File: config.mk
export PLATFORM = asap7
export DESIGN_NAME = game_state_ctrl
export DESIGN_NICKNAME = d
export VERILOG_FILES = /design/src/rtl/game_state_ctrl_pkg.sv /design/src/rtl/game_state_ctrl_btn_sync_edge.sv /design/src/rtl/game_state_ctrl.sv
export SDC_FILE = /design/constraint.sdc
export NUM_CORES = 1
export LEC_CHECK = 0
export BUFFER_PORTS_ARGS = -buffer_cell BUFx2_ASAP7_75t_R
export CELL_PAD_IN_SITES_DETAIL_PLACEMENT = 1
export CELL_PAD_IN_SITES_GLOBAL_PLACEMENT = 1
export CORE_MARGIN = 1.5
export CORE_UTILIZATION = 43
export CORNER = TC
export CTS_CLUSTER_DIAMETER = 5
export DETAILED_ROUTE_END_ITERATION = 16
export GPL_TIMING_DRIVEN = 0
export PLACE_DENSITY = 0.75
export SLEW_MARGIN = 10
export SYNTH_ARGS = -nofsm -noshare
export SYNTH_HDL_FRONTEND = slang
export SYNTH_SLANG_ARGS = --single-unit
File: constraint.sdc
# times in ps, capacitances in fF
create_clock -name clk -period 430 [get_ports clk]
set_clock_uncertainty 15 [all_clocks]
set_input_delay 86 -clock clk [delete_from_list [all_inputs] [get_ports clk]]
set_output_delay 86 -clock clk [all_outputs]
set_load 0.5 [all_outputs]
File: src/rtl/game_state_ctrl_pkg.sv
// game_state_ctrl_pkg: shared game state encodings, default parameters and score arithmetic.
package game_state_ctrl_pkg;
  typedef enum logic [1:0] {
    IDLE           = 2'b00,
    OPENING_SCREEN = 2'b01,
    GAME_RUNNING   = 2'b10,
    GAME_OVER      = 2'b11
  } game_state_e;
  localparam int unsigned DEF_START_LIVES  = 3;
  localparam int unsigned DEF_INTRO_TICKS  = 120;
  localparam int unsigned DEF_INVULN_TICKS = 60;
  localparam int unsigned DEF_EXIT_BONUS   = 100;
  localparam int unsigned DEF_MAX_LEVEL    = 15;
  function automatic logic [15:0] sat_add16(input logic [15:0] a, input logic [15:0] b);
    logic [16:0] s;
    s = {1'b0, a} + {1'b0, b};
    return s[16] ? 16'hFFFF : s[15:0];
  endfunction
endpackage

File: src/rtl/game_state_ctrl_btn_sync_edge.sv
// btn_sync_edge: 2-flop synchroniser with rising-edge detect per bit.
module btn_sync_edge #(
  parameter int W = 5
) (
  input  logic         clk,
  input  logic         rst,
  input  logic [W-1:0] d_i,
  output logic [W-1:0] rise_o
);
  logic [W-1:0] s1_q, s2_q, prev_q;
  logic [1:0]   vld_q;
  // prev stays high until the synchroniser has filled, so a button held through reset never edges
  always_ff @(posedge clk) begin
    if (rst) begin
      s1_q   <= '0;
      s2_q   <= '0;
      prev_q <= '1;
      vld_q  <= '0;
    end else begin
      s1_q  <= d_i;
      s2_q  <= s1_q;
      vld_q <= {vld_q[0], 1'b1};
      if (vld_q[1]) prev_q <= s2_q;
    end
  end
  assign rise_o = s2_q & ~prev_q;
endmodule

File: src/rtl/game_state_ctrl.sv
// game_state_ctrl: game flow FSM with lives, level, score and post-hit immunity.
module game_state_ctrl
  import game_state_ctrl_pkg::*;
#(
  parameter int unsigned START_LIVES  = DEF_START_LIVES,
  parameter int unsigned INTRO_TICKS  = DEF_INTRO_TICKS,
  parameter int unsigned INVULN_TICKS = DEF_INVULN_TICKS,
  parameter int unsigned EXIT_BONUS   = DEF_EXIT_BONUS,
  parameter int unsigned MAX_LEVEL    = DEF_MAX_LEVEL
) (
  input  logic        clk,
  input  logic        rst,
  input  logic        game_tick,
  input  logic [4:0]  btn,
  input  logic        collision_detected,
  input  logic        exit_reached,
  output logic [1:0]  game_state,
  output logic        round_start,
  output logic [1:0]  lives,
  output logic [3:0]  level,
  output logic [15:0] score,
  output logic        invuln
);
  game_state_e state_q, state_d;
  logic [1:0]  lives_q, lives_d;
  logic [3:0]  level_q, level_d;
  logic [15:0] score_q, score_d, score_t;
  logic [15:0] intro_q, intro_d, inv_q, inv_d;
  logic        rs_q, start_evt;
  logic [3:0]  unused_rise;
  btn_sync_edge #(.W(5)) u_btn (
    .clk    (clk),
    .rst    (rst),
    .d_i    (btn),
    .rise_o ({unused_rise, start_evt})
  );
  always_comb begin
    state_d = state_q;
    lives_d = lives_q;
    level_d = level_q;
    score_d = score_q;
    intro_d = intro_q;
    inv_d   = (game_tick && inv_q != '0) ? inv_q - 16'd1 : inv_q;
    score_t = game_tick ? sat_add16(score_q, 16'd1) : score_q;
    case (state_q)
      IDLE, GAME_OVER: if (start_evt) begin
        state_d = OPENING_SCREEN;
        lives_d = 2'(START_LIVES);
        level_d = 4'd1;
        score_d = '0;
        intro_d = '0;
      end
      OPENING_SCREEN: begin
        intro_d = game_tick ? intro_q + 16'd1 : intro_q;
        if (start_evt || (game_tick && intro_q == 16'(INTRO_TICKS - 1))) state_d = GAME_RUNNING;
      end
      GAME_RUNNING: begin
        score_d = score_t;
        // exit takes priority over a same-cycle hit; the tick increment lands before the bonus
        if (exit_reached) begin
          state_d = OPENING_SCREEN;
          level_d = (level_q >= 4'(MAX_LEVEL)) ? level_q : level_q + 4'd1;
          score_d = sat_add16(score_t, 16'(EXIT_BONUS));
          inv_d   = '0;
          intro_d = '0;
        end else if (collision_detected && inv_q == '0) begin
          lives_d = lives_q - 2'd1;
          if (lives_q == 2'd1) state_d = GAME_OVER;
          else inv_d = 16'(INVULN_TICKS);
        end
      end
      default: ;
    endcase
  end
  always_ff @(posedge clk) begin
    if (rst) begin
      state_q <= IDLE;
      lives_q <= 2'(START_LIVES);
      level_q <= 4'd1;
      score_q <= '0;
      intro_q <= '0;
      inv_q   <= '0;
      rs_q    <= 1'b0;
    end else begin
      state_q <= state_d;
      lives_q <= lives_d;
      level_q <= level_d;
      score_q <= score_d;
      intro_q <= intro_d;
      inv_q   <= inv_d;
      rs_q    <= state_d == GAME_RUNNING && state_q != GAME_RUNNING;
    end
  end
  assign game_state  = state_q;
  assign round_start = rs_q;
  assign lives       = lives_q;
  assign level       = level_q;
  assign score       = score_q;
  assign invuln      = inv_q != '0;
endmodule

# == Word-level counts from Yosys, hierarchy flattened ==
# Cells that the tools add are included.
# word_totals
ff_bits,62
inputBits,10
output_inout_bits,26
word_cells,77
# classes
n_bitwise,2
eq_ne,13
reduce_logical,14
muxes,29
addsub,6
magnitude_cmp,1
# op_table
operator,n
16-bit 2-to-1 mux,12
16-bit case mux with 3 select lines,1
16-bit case mux with 2 select lines,1
16-bit by 1-bit adder with 17-bit output (second input constant),1
16-bit by 7-bit adder with 17-bit output (second input constant),1
16-bit by 1-bit adder with 16-bit output (second input constant),1
16-bit by 7-bit equality test with 1-bit output (second input constant),1
16-bit zero test,1
2-bit 2-to-1 mux,8
16-bit nonzero test,1
16-bit by 1-bit subtractor with 16-bit output (second input constant),1
4-bit 2-to-1 mux,3
2-bit inequality test (second input constant),6
4-bit case mux with 2 select lines,1
4-bit AND reduction,2
2-bit equality test (second input constant),3
2-bit case mux with 3 select lines,1
4-bit by 1-bit adder with 4-bit output (second input constant),1
2-bit by 1-bit equality test with 1-bit output (second input constant),2
4-bit greater-or-equal comparator (second input constant),1
1-bit logical AND,4
2-bit case mux with 2 select lines,1
3-bit AND reduction,1
2-bit zero test,1
other kinds (9),9

# == Longest topological paths before layout ==
# Gate-level depths: netlist (run 1).
# depth
ltp_word,7
depth_mapped,12
mapped_depth_nobuf,8

# == Hierarchy ==
# A second synthesis (run 1) with hierarchy kept.
# unflattened
hier_cells,466
area_unflattened_um2,61.440
# modules_own_cells
mod,seq_area_each_um2,instances,cells_each,area_per_inst_um2
game_state_ctrl,16.621,1,409,52.357
btn_sync_edge,4.957,1,57,9.083

# == Worst setup path after synthesis (run 1) ==
# OpenSTA, ideal clock, no wires.
# synth_path
path_type,input to register
from,in game_tick
to,"reg score_q[14], in the netlist score[14]"
path_buffers,2
path_stages,10
path_slack_ps,1.9
setup_ps,20.1
required_ps,394.9
arrival_ps,392.9
cell_sequence,BUFx3 > INVx3 > OR5x1 > BUFx6f > OA21x2 > OR5x1 > AO21x2 > OR3x1 > XOR2x2 > OA211x2
# synth_via
elab_chain_len,5
# synth_rtl
element,line_no,text
start: declaration,game_state_ctrl.sv:13,"input logic game_tick,"
16-bit 2-to-1 mux (*),game_state_ctrl.sv:44,"score_t = game_tick ? sat_add16(score_q, 16'd1) : score_q;"
16-bit by 7-bit adder with 17-bit output,game_state_ctrl_pkg.sv:16,"s = {1'b0, a} + {1'b0, b};"
16-bit 2-to-1 mux,game_state_ctrl_pkg.sv:17,return s[16] ? 16'hFFFF : s[15:0];
16-bit 2-to-1 mux (*),game_state_ctrl.sv:60,if (exit_reached) begin
16-bit case mux with 2 select lines (*),game_state_ctrl.sv:45,case (state_q)
end signal: assignment,game_state_ctrl.sv:88,score_q <= score_d;
end: declaration,game_state_ctrl.sv:27,"logic [15:0] score_q, score_d, score_t;"
# Mark *: on every way between the ends. The rest lies on a longest branch, timed or not.
# A chain may end at the register's enable or synchronous reset.

# == Final worst setup path (run 1) ==
# layout_path
from,"reg score_q[0], in the netlist score[0]"
to,"reg score_q[10], in the netlist score[10]"
# layout_via
elab_chain_len,7
# layout_rtl
element,line_no
16-bit by 1-bit adder with 17-bit output,game_state_ctrl_pkg.sv:16
16-bit 2-to-1 mux,game_state_ctrl_pkg.sv:17
16-bit 2-to-1 mux (*),game_state_ctrl.sv:44
16-bit by 7-bit adder with 17-bit output,game_state_ctrl_pkg.sv:16
16-bit 2-to-1 mux,game_state_ctrl_pkg.sv:17
16-bit 2-to-1 mux (*),game_state_ctrl.sv:60
16-bit case mux with 2 select lines (*),game_state_ctrl.sv:45
# Marked as above.

==> flow_summary.ini, run 1 <==
[outcome]
outcome = completed

[placement]
place_inst = 550
dpl.hpwl_um = 861
pre_cts_ws_ps = -16.1
portBuffers = 29
place_congestion = 0.526

[worst_setup_path]
cp.required_ps = 473
cp_max_fo = 10
worst-path-buf-inv = 2
worstRegToRegCells = 10
crit_slowest_cell = DFFHQNx1
cpLargestDelayFamily = simple AND/OR/NAND/NOR gates
crit_start = score[0]
rr_endpoint = score[10]
worst-path-stages = 10
cp-start-kind = flip-flop
end_kind = flip-flop
cpPeakStageDelay_ps = 68
cpMostUsedCell = BUFx3
worstPathArrival_ps = 465
worstReg2RegStart = score[0]
rrSetupSlack_ps = 9
crit_end = score[10]
worst-setup-path-type = reg2reg
worstPathCellList = OR2x2 > BUFx3 > OR5x1 > XNOR2x1 > OR3x2 > OA21x2 > BUFx3 > OA211x2 > OR3x1 > AO221x1

[detailed_routing]
wire_per_inst_um = 2.02
wl_m4_um = 63
totalWireLength_um = 1170
drtPass1Iterations = 3
drtIter0Drc = 73
ant_nets = 0
dr_total_vias = 4057
wl_m3_um = 532
drc = 0
via_per_inst = 7.03
wirelength_m2_um = 548

[clock_tree]
insertion_delay_ps = 63
ctsHoldBuffers = 0
htree_levels = 3
cts.sinks = 62
clk_path_buf_depth = 2
cts_tree = built
cts-buffers-inserted = 9
clk_pin_slew_ps = 21
cts_root_buffer = BUFx4

[global_routing]
grt_start_max_net_pins = 11
grt_pass1_wl_um = 1880
overflow = 0
grt_usage = 0.0703
grt_pass1_vias = 3821

[power]
power.density_nw_per_um2 = 8090
p_switching_uw = 143
clockPowerShare = 0.278
p_leak_uw = 0.0655
combPwrFrac = 0.289
swShare = 0.282
peakVddDrop_uv = 4810
seqPwrFrac = 0.433
p_int_uw = 364

[timing]
fmax_mhz = 2370
slew_viol_final = 0
worst_pin_slew_ps = 81.6
hold_viol = 0
timing.final.ws_setup_ps = 8.80
finalSetupViolCount = 0
period_needed_ps = 421
rsz0062_at_grt = yes
slew_headroom = 0.745
fin_crit_sh = 0.980

[layout]
utilization = 0.504
layout-drive-gt1-share = 0.414
nNetsFinal = 502
final_cells = 577
antenna_cells = 0
syn2layout_area_growth_pct = 14.3

[yosys]
ys_ff_latch = 62
netlist_top_cells_area = DFFHQNx1 (33%), OA21x2 (6.5%), XNOR2x2 (5.0%)
ys_types = 37
syn_area_per_cell_um2 = 0.125
yosysWarnings = 1
yosysTopAreaCell = DFFHQNx1
yosysTopAreaCellShare = 0.330
syn_inst = 439
syn-num-nets = 449
syn-cell-area_um2 = 54.8
ys_seq_area_frac = 0.330

[floorplan]
num_rows = 41
initial_core_util = 0.441
core-area_um2 = 124
die_area_um2 = 204
io_pins = 36
die_w_um = 14.3
die_h_um = 14.3

[worst_hold_path]
holdCritPathClass = in2reg

[job]
maxCapViolCount = 0
==> per-layer routing <==
layer | track usage | vias to the layer above | part of all wire
M7 | 0 | - | 0
M5 | 0.0214 | 0 | 0.020
M6 | 0 | 0 | 0
M2 | 0.173 | 2269 | 0.47
M4 | 0.0209 | 25 | 0.054
M3 | 0.129 | 140 | 0.46
M1 | - | 1623 | -
==> area by class of cell <==
| cell class | count | area [um2] |
|---|---|---|
| plain buffers | 22 | 2.06 |
| clock buffers | 12 | 1.68 |
| clock inverters | 2 | 0.146 |
| fillers | 850 | 61.7 |
| inverters | 41 | 1.84 |
| multi-input cells | 314 | 33.2 |
| flip-flops and latches | 62 | 18.1 |
| well taps | 82 | 2.39 |
| repair buffers | 42 | 3.25 |
==> Yosys cell counts <==
cell / count
AO21x1: 28
AND4x1: 8
OR3x2: 1
OR3x1: 28
BUFx6f: 3
BUFx4f: 2
OR2x2: 16
INVx3: 1
NOR2x1: 22
OR2x4: 1
OAI21x1: 13
XNOR2x2: 17
OR4x1: 15
AO21x2: 1
INVx2: 1
OA21x2: 35
AO221x1: 2
XNOR2x1: 1
BUFx2: 13
INVx1: 39
AOI211x1: 3
OR2x6: 1
OA31x2: 1
DFFHQNx1: 62
AO32x1: 1
AOI21x1: 13
OA211x2: 10
AND5x1: 2
AND2x2: 28
AND3x1: 25
NAND3x1: 1
NAND2x1: 17
XOR2x2: 10
OR5x1: 8
OAI22x1: 1
BUFx3: 4
NOR3x1: 5
==> power by group through the flow <==
stage / Clock [uW] / Combinational [uW] / Sequential [uW]
2_1_floorplan: 0 / 132 / 225
3_3_place_gp: 0 / 145 / 226
3_5_place_dp: 0 / 146 / 227
4_1_cts: 142 / 147 / 220
5_1_grt: 148 / 154 / 221
6_report: 141 / 147 / 220
==> registers in the layout, indices dropped and copies added (netlist names) <==
register	count
score	16
lives	2
round_start	1
u_btn.prev_q	1
level	4
inv_q	16
u_btn.s1_q	1
intro_q	16
game_state	2
u_btn.s2_q	1
u_btn.vld_q	2
==> stage by stage <==
stage | total power, uW | hold WS, ps | TNS [ps] | cell area, um2
2_1_floorplan | 357 | 33.9 | 0 | 54.8
3_3_place_gp | 371 | 34.0 | -141 | 59.3
3_5_place_dp | 373 | 34.3 | -150 | 59.3
4_1_cts | 509 | 23.8 | 0 | 61.5
5_1_grt | 523 | 21.4 | -3.35 | 62.6
6_report | 507 | 25.9 | 0 | 62.6
==> cells in the final DEF (no fill, tap or decap), drive strengths merged, types with 13 or more instances in the layout <==
cell type	synthesis	routed
AND2	28	28
AND3	25	25
AO21	29	29
AOI21	13	13
BUF	22	76
DFFHQN	62	62
INV	41	43
NAND2	17	17
NOR2	22	22
OA21	35	35
OAI21	13	13
OR2	18	18
OR3	29	29
OR4	15	15
XNOR2	18	18
==> worst min-delay path by stage <==
stage / from / end / slack [ps] / cells past startpoint
6_report: btn[0] / u_btn.s1_q[0] / 26 / 2
3_5_place_dp: u_btn.s1_q[0] / u_btn.s2_q[0] / 34 / 1
2_1_floorplan: u_btn.s1_q[0] / u_btn.s2_q[0] / 34 / 1
5_1_grt: btn[0] / u_btn.s1_q[0] / 21 / 2
4_1_cts: btn[0] / u_btn.s1_q[0] / 24 / 2
3_3_place_gp: u_btn.vld_q[0] / u_btn.vld_q[1] / 34 / 1
==> what timing repair did <==
| action | in CTS | in global routing |
|---|---|---|
| setup buffers | 4 | 9 |
| pin swaps | 1 | 12 |
| resized for setup | 1 | 8 |
| endpoints found under the setup margin | 10 | 12 |
==> cells by family after synthesis <==
family	Yosys count	share of synthesized area
AND/OR/NAND/NOR	178	0.306
AO/OA/AOI/OAI	108	0.212
buffers and inverters	63	0.0695
flip-flops	62	0.330
XOR/XNOR	28	0.0822
(Power assumes the default switching activity.)
==> run 2, diff against run 1 <==
--- a/config.mk
+++ b/config.mk
@@ -6,15 +6,16 @@
 export NUM_CORES = 1
 export LEC_CHECK = 0
 export BUFFER_PORTS_ARGS = -buffer_cell BUFx2_ASAP7_75t_R
+export CAP_MARGIN = 20
 export CELL_PAD_IN_SITES_DETAIL_PLACEMENT = 1
 export CELL_PAD_IN_SITES_GLOBAL_PLACEMENT = 1
 export CORE_MARGIN = 1.5
-export CORE_UTILIZATION = 43
+export CORE_UTILIZATION = 46
 export CORNER = TC
 export CTS_CLUSTER_DIAMETER = 5
 export DETAILED_ROUTE_END_ITERATION = 16
 export GPL_TIMING_DRIVEN = 0
-export PLACE_DENSITY = 0.75
+export PLACE_DENSITY = 0.76
 export SLEW_MARGIN = 10
 export SYNTH_ARGS = -nofsm -noshare
 export SYNTH_HDL_FRONTEND = slang
==> constraint.sdc (replaced) <==
# times in ps, capacitances in fF
create_clock -name clk -period 520 [get_ports clk]
set_clock_uncertainty 15 [all_clocks]
set_input_delay 104 -clock clk [delete_from_list [all_inputs] [get_ports clk]]
set_output_delay 104 -clock clk [all_outputs]
set_load 0.5 [all_outputs]
==> run 2 against run 1 <==
Highest routed layer unchanged. Design area is 2.3% lower. Core utilization increased by 3.2 points. Setup slack better by 67 ps. Via count shrank 1.5%.
==> flow_summary.ini, run 2 (synthesized netlist as in run 1, its figures left out) <==
[detailed_routing]
top_layer = M5
wire_per_inst_um = 2.06
wl_m3_um = 553
drc = 0
wl_m4_um = 67
via_per_inst = 7.11
wirelength_m2_um = 511
drtPass1Iterations = 3
totalWireLength_um = 1160
ant_nets = 0
dr_total_vias = 3995
drtIter0Drc = 105

[timing]
holdWs_ps = 33.7
slew_viol_final = 0
rsz0062_at_grt = no
worst_pin_slew_ps = 79.2
setup_tns_ps = 0
slew_headroom = 0.753
finalSetupViolCount = 0
fin_crit_sh = 0.855
hold_viol = 0
fmax_mhz = 2250
period_needed_ps = 445

[worst_hold_path]
holdCritPathClass = reg2reg

[floorplan]
die_w_um = 13.9
die_h_um = 13.9
core-area_um2 = 114
io_pins = 36
die_area_um2 = 194
initial_core_util = 0.479
num_rows = 39

[power]
p_leak_uw = 0.0624
peakVddDrop_uv = 4700
power.density_nw_per_um2 = 6950
power_uw = 425

[global_routing]
grt_usage = 0.0740
grt_pass1_vias = 3895
overflow = 0
grt_start_max_net_pins = 13
grt_pass1_wl_um = 1880

[worst_setup_path]
end_kind = flip-flop
cp-start-kind = flip-flop
cp.required_ps = 557
cp_max_fo = 7
worstPathArrival_ps = 481
worst-setup-path-type = reg2reg

[placement]
placed_area_um2 = 59.2
place_inst = 546
place_congestion = 0.529
dpl.hpwl_um = 879
portBuffers = 29

[clock_tree]
ctsHoldBuffers = 0
postCtsResizedCells = 0
cts_root_buffer = BUFx4
clk_path_buf_depth = 2
insertion_delay_ps = 64
clk_pin_slew_ps = 23
cts.sinks = 62
cts-buffers-inserted = 9
htree_levels = 3
cts_setup_buffers = 0
cts_tree = built

[layout]
syn2layout_area_growth_pct = 11.7
final_cell_area_um2 = 61.2
nNetsFinal = 489
layout-drive-gt1-share = 0.393
antenna_cells = 0
final_cells = 562
final_cell_mix = DFFHQNx1 (62), BUFx2 (42), INVx1 (39), OA21x2 (35)
final_common_cell = DFFHQNx1
fillers = 851

[job]
maxCapViolCount = 0

[outcome]
outcome = completed
[run 2: cell count changes in the layout (fill, tap and decap cells not counted), sizes merged]
cell  change
BUF      -14
INV       +3
[run 2: path summary, 6_finish.rpt]
| kind | to | slack (ps) | startpoint | cells past startpoint |
|---|---|---|---|---|
| worst max-delay path | score[14] | 75 | score[3] | 9 |
| worst max register to register | score[14] | 75 | score[3] | 9 |
| worst min-delay path | u_btn.vld_q[1] | 34 | u_btn.vld_q[0] | 1 |
| worst min register to register | u_btn.vld_q[1] | 34 | u_btn.vld_q[0] | 1 |
[run 2: routing by layer]
layer | global-route usage | vias up
M1 | - | 1600
M2 | 0.177 | 2218
M3 | 0.143 | 149
M4 | 0.0189 | 28
M5 | 0.0215 | 0
M6 | 0 | 0
M7 | 0 | -
[run 2: final cells by class]
type | count | area [um2] | share of cell area
multi-input cells | 314 | 32.9 | 0.538
flip-flops and latches | 62 | 18.1 | 0.296
well taps | 78 | 2.27 | 0.0372
repair buffers | 29 | 2.11 | 0.0346
plain buffers | 22 | 1.97 | 0.0322
inverters | 41 | 1.84 | 0.0300
clock buffers | 11 | 1.56 | 0.0255
clock inverters | 5 | 0.452 | 0.00739
[run 2: worst max-delay path: stages (launching register included)]
cell	delay, ps
DFFHQNx1	74
OR4x1	51
OR5x1	53
BUFx6f	23
OA21x2	27
OR5x1	53
AO21x2	35
OR3x1	39
XOR2x2	37
OA211x2	25
[run 2: stage by stage]
step,utilization,setup slack (ps)
6_report,0.535,75.3
5_1_grt,0.535,63.4
4_1_cts,0.535,76.6
3_5_place_dp,0.518,54.4
3_3_place_gp,0.518,56.4
2_1_floorplan,-,73.9
[run 2: power by group]
group          total [uW]  switching (uW)  internal [uW]  leakage [uW]
logic                 121            51.0           69.9        0.0462
registers             181            13.6            168        0.0136
clock network         123            59.6           63.2       0.00263
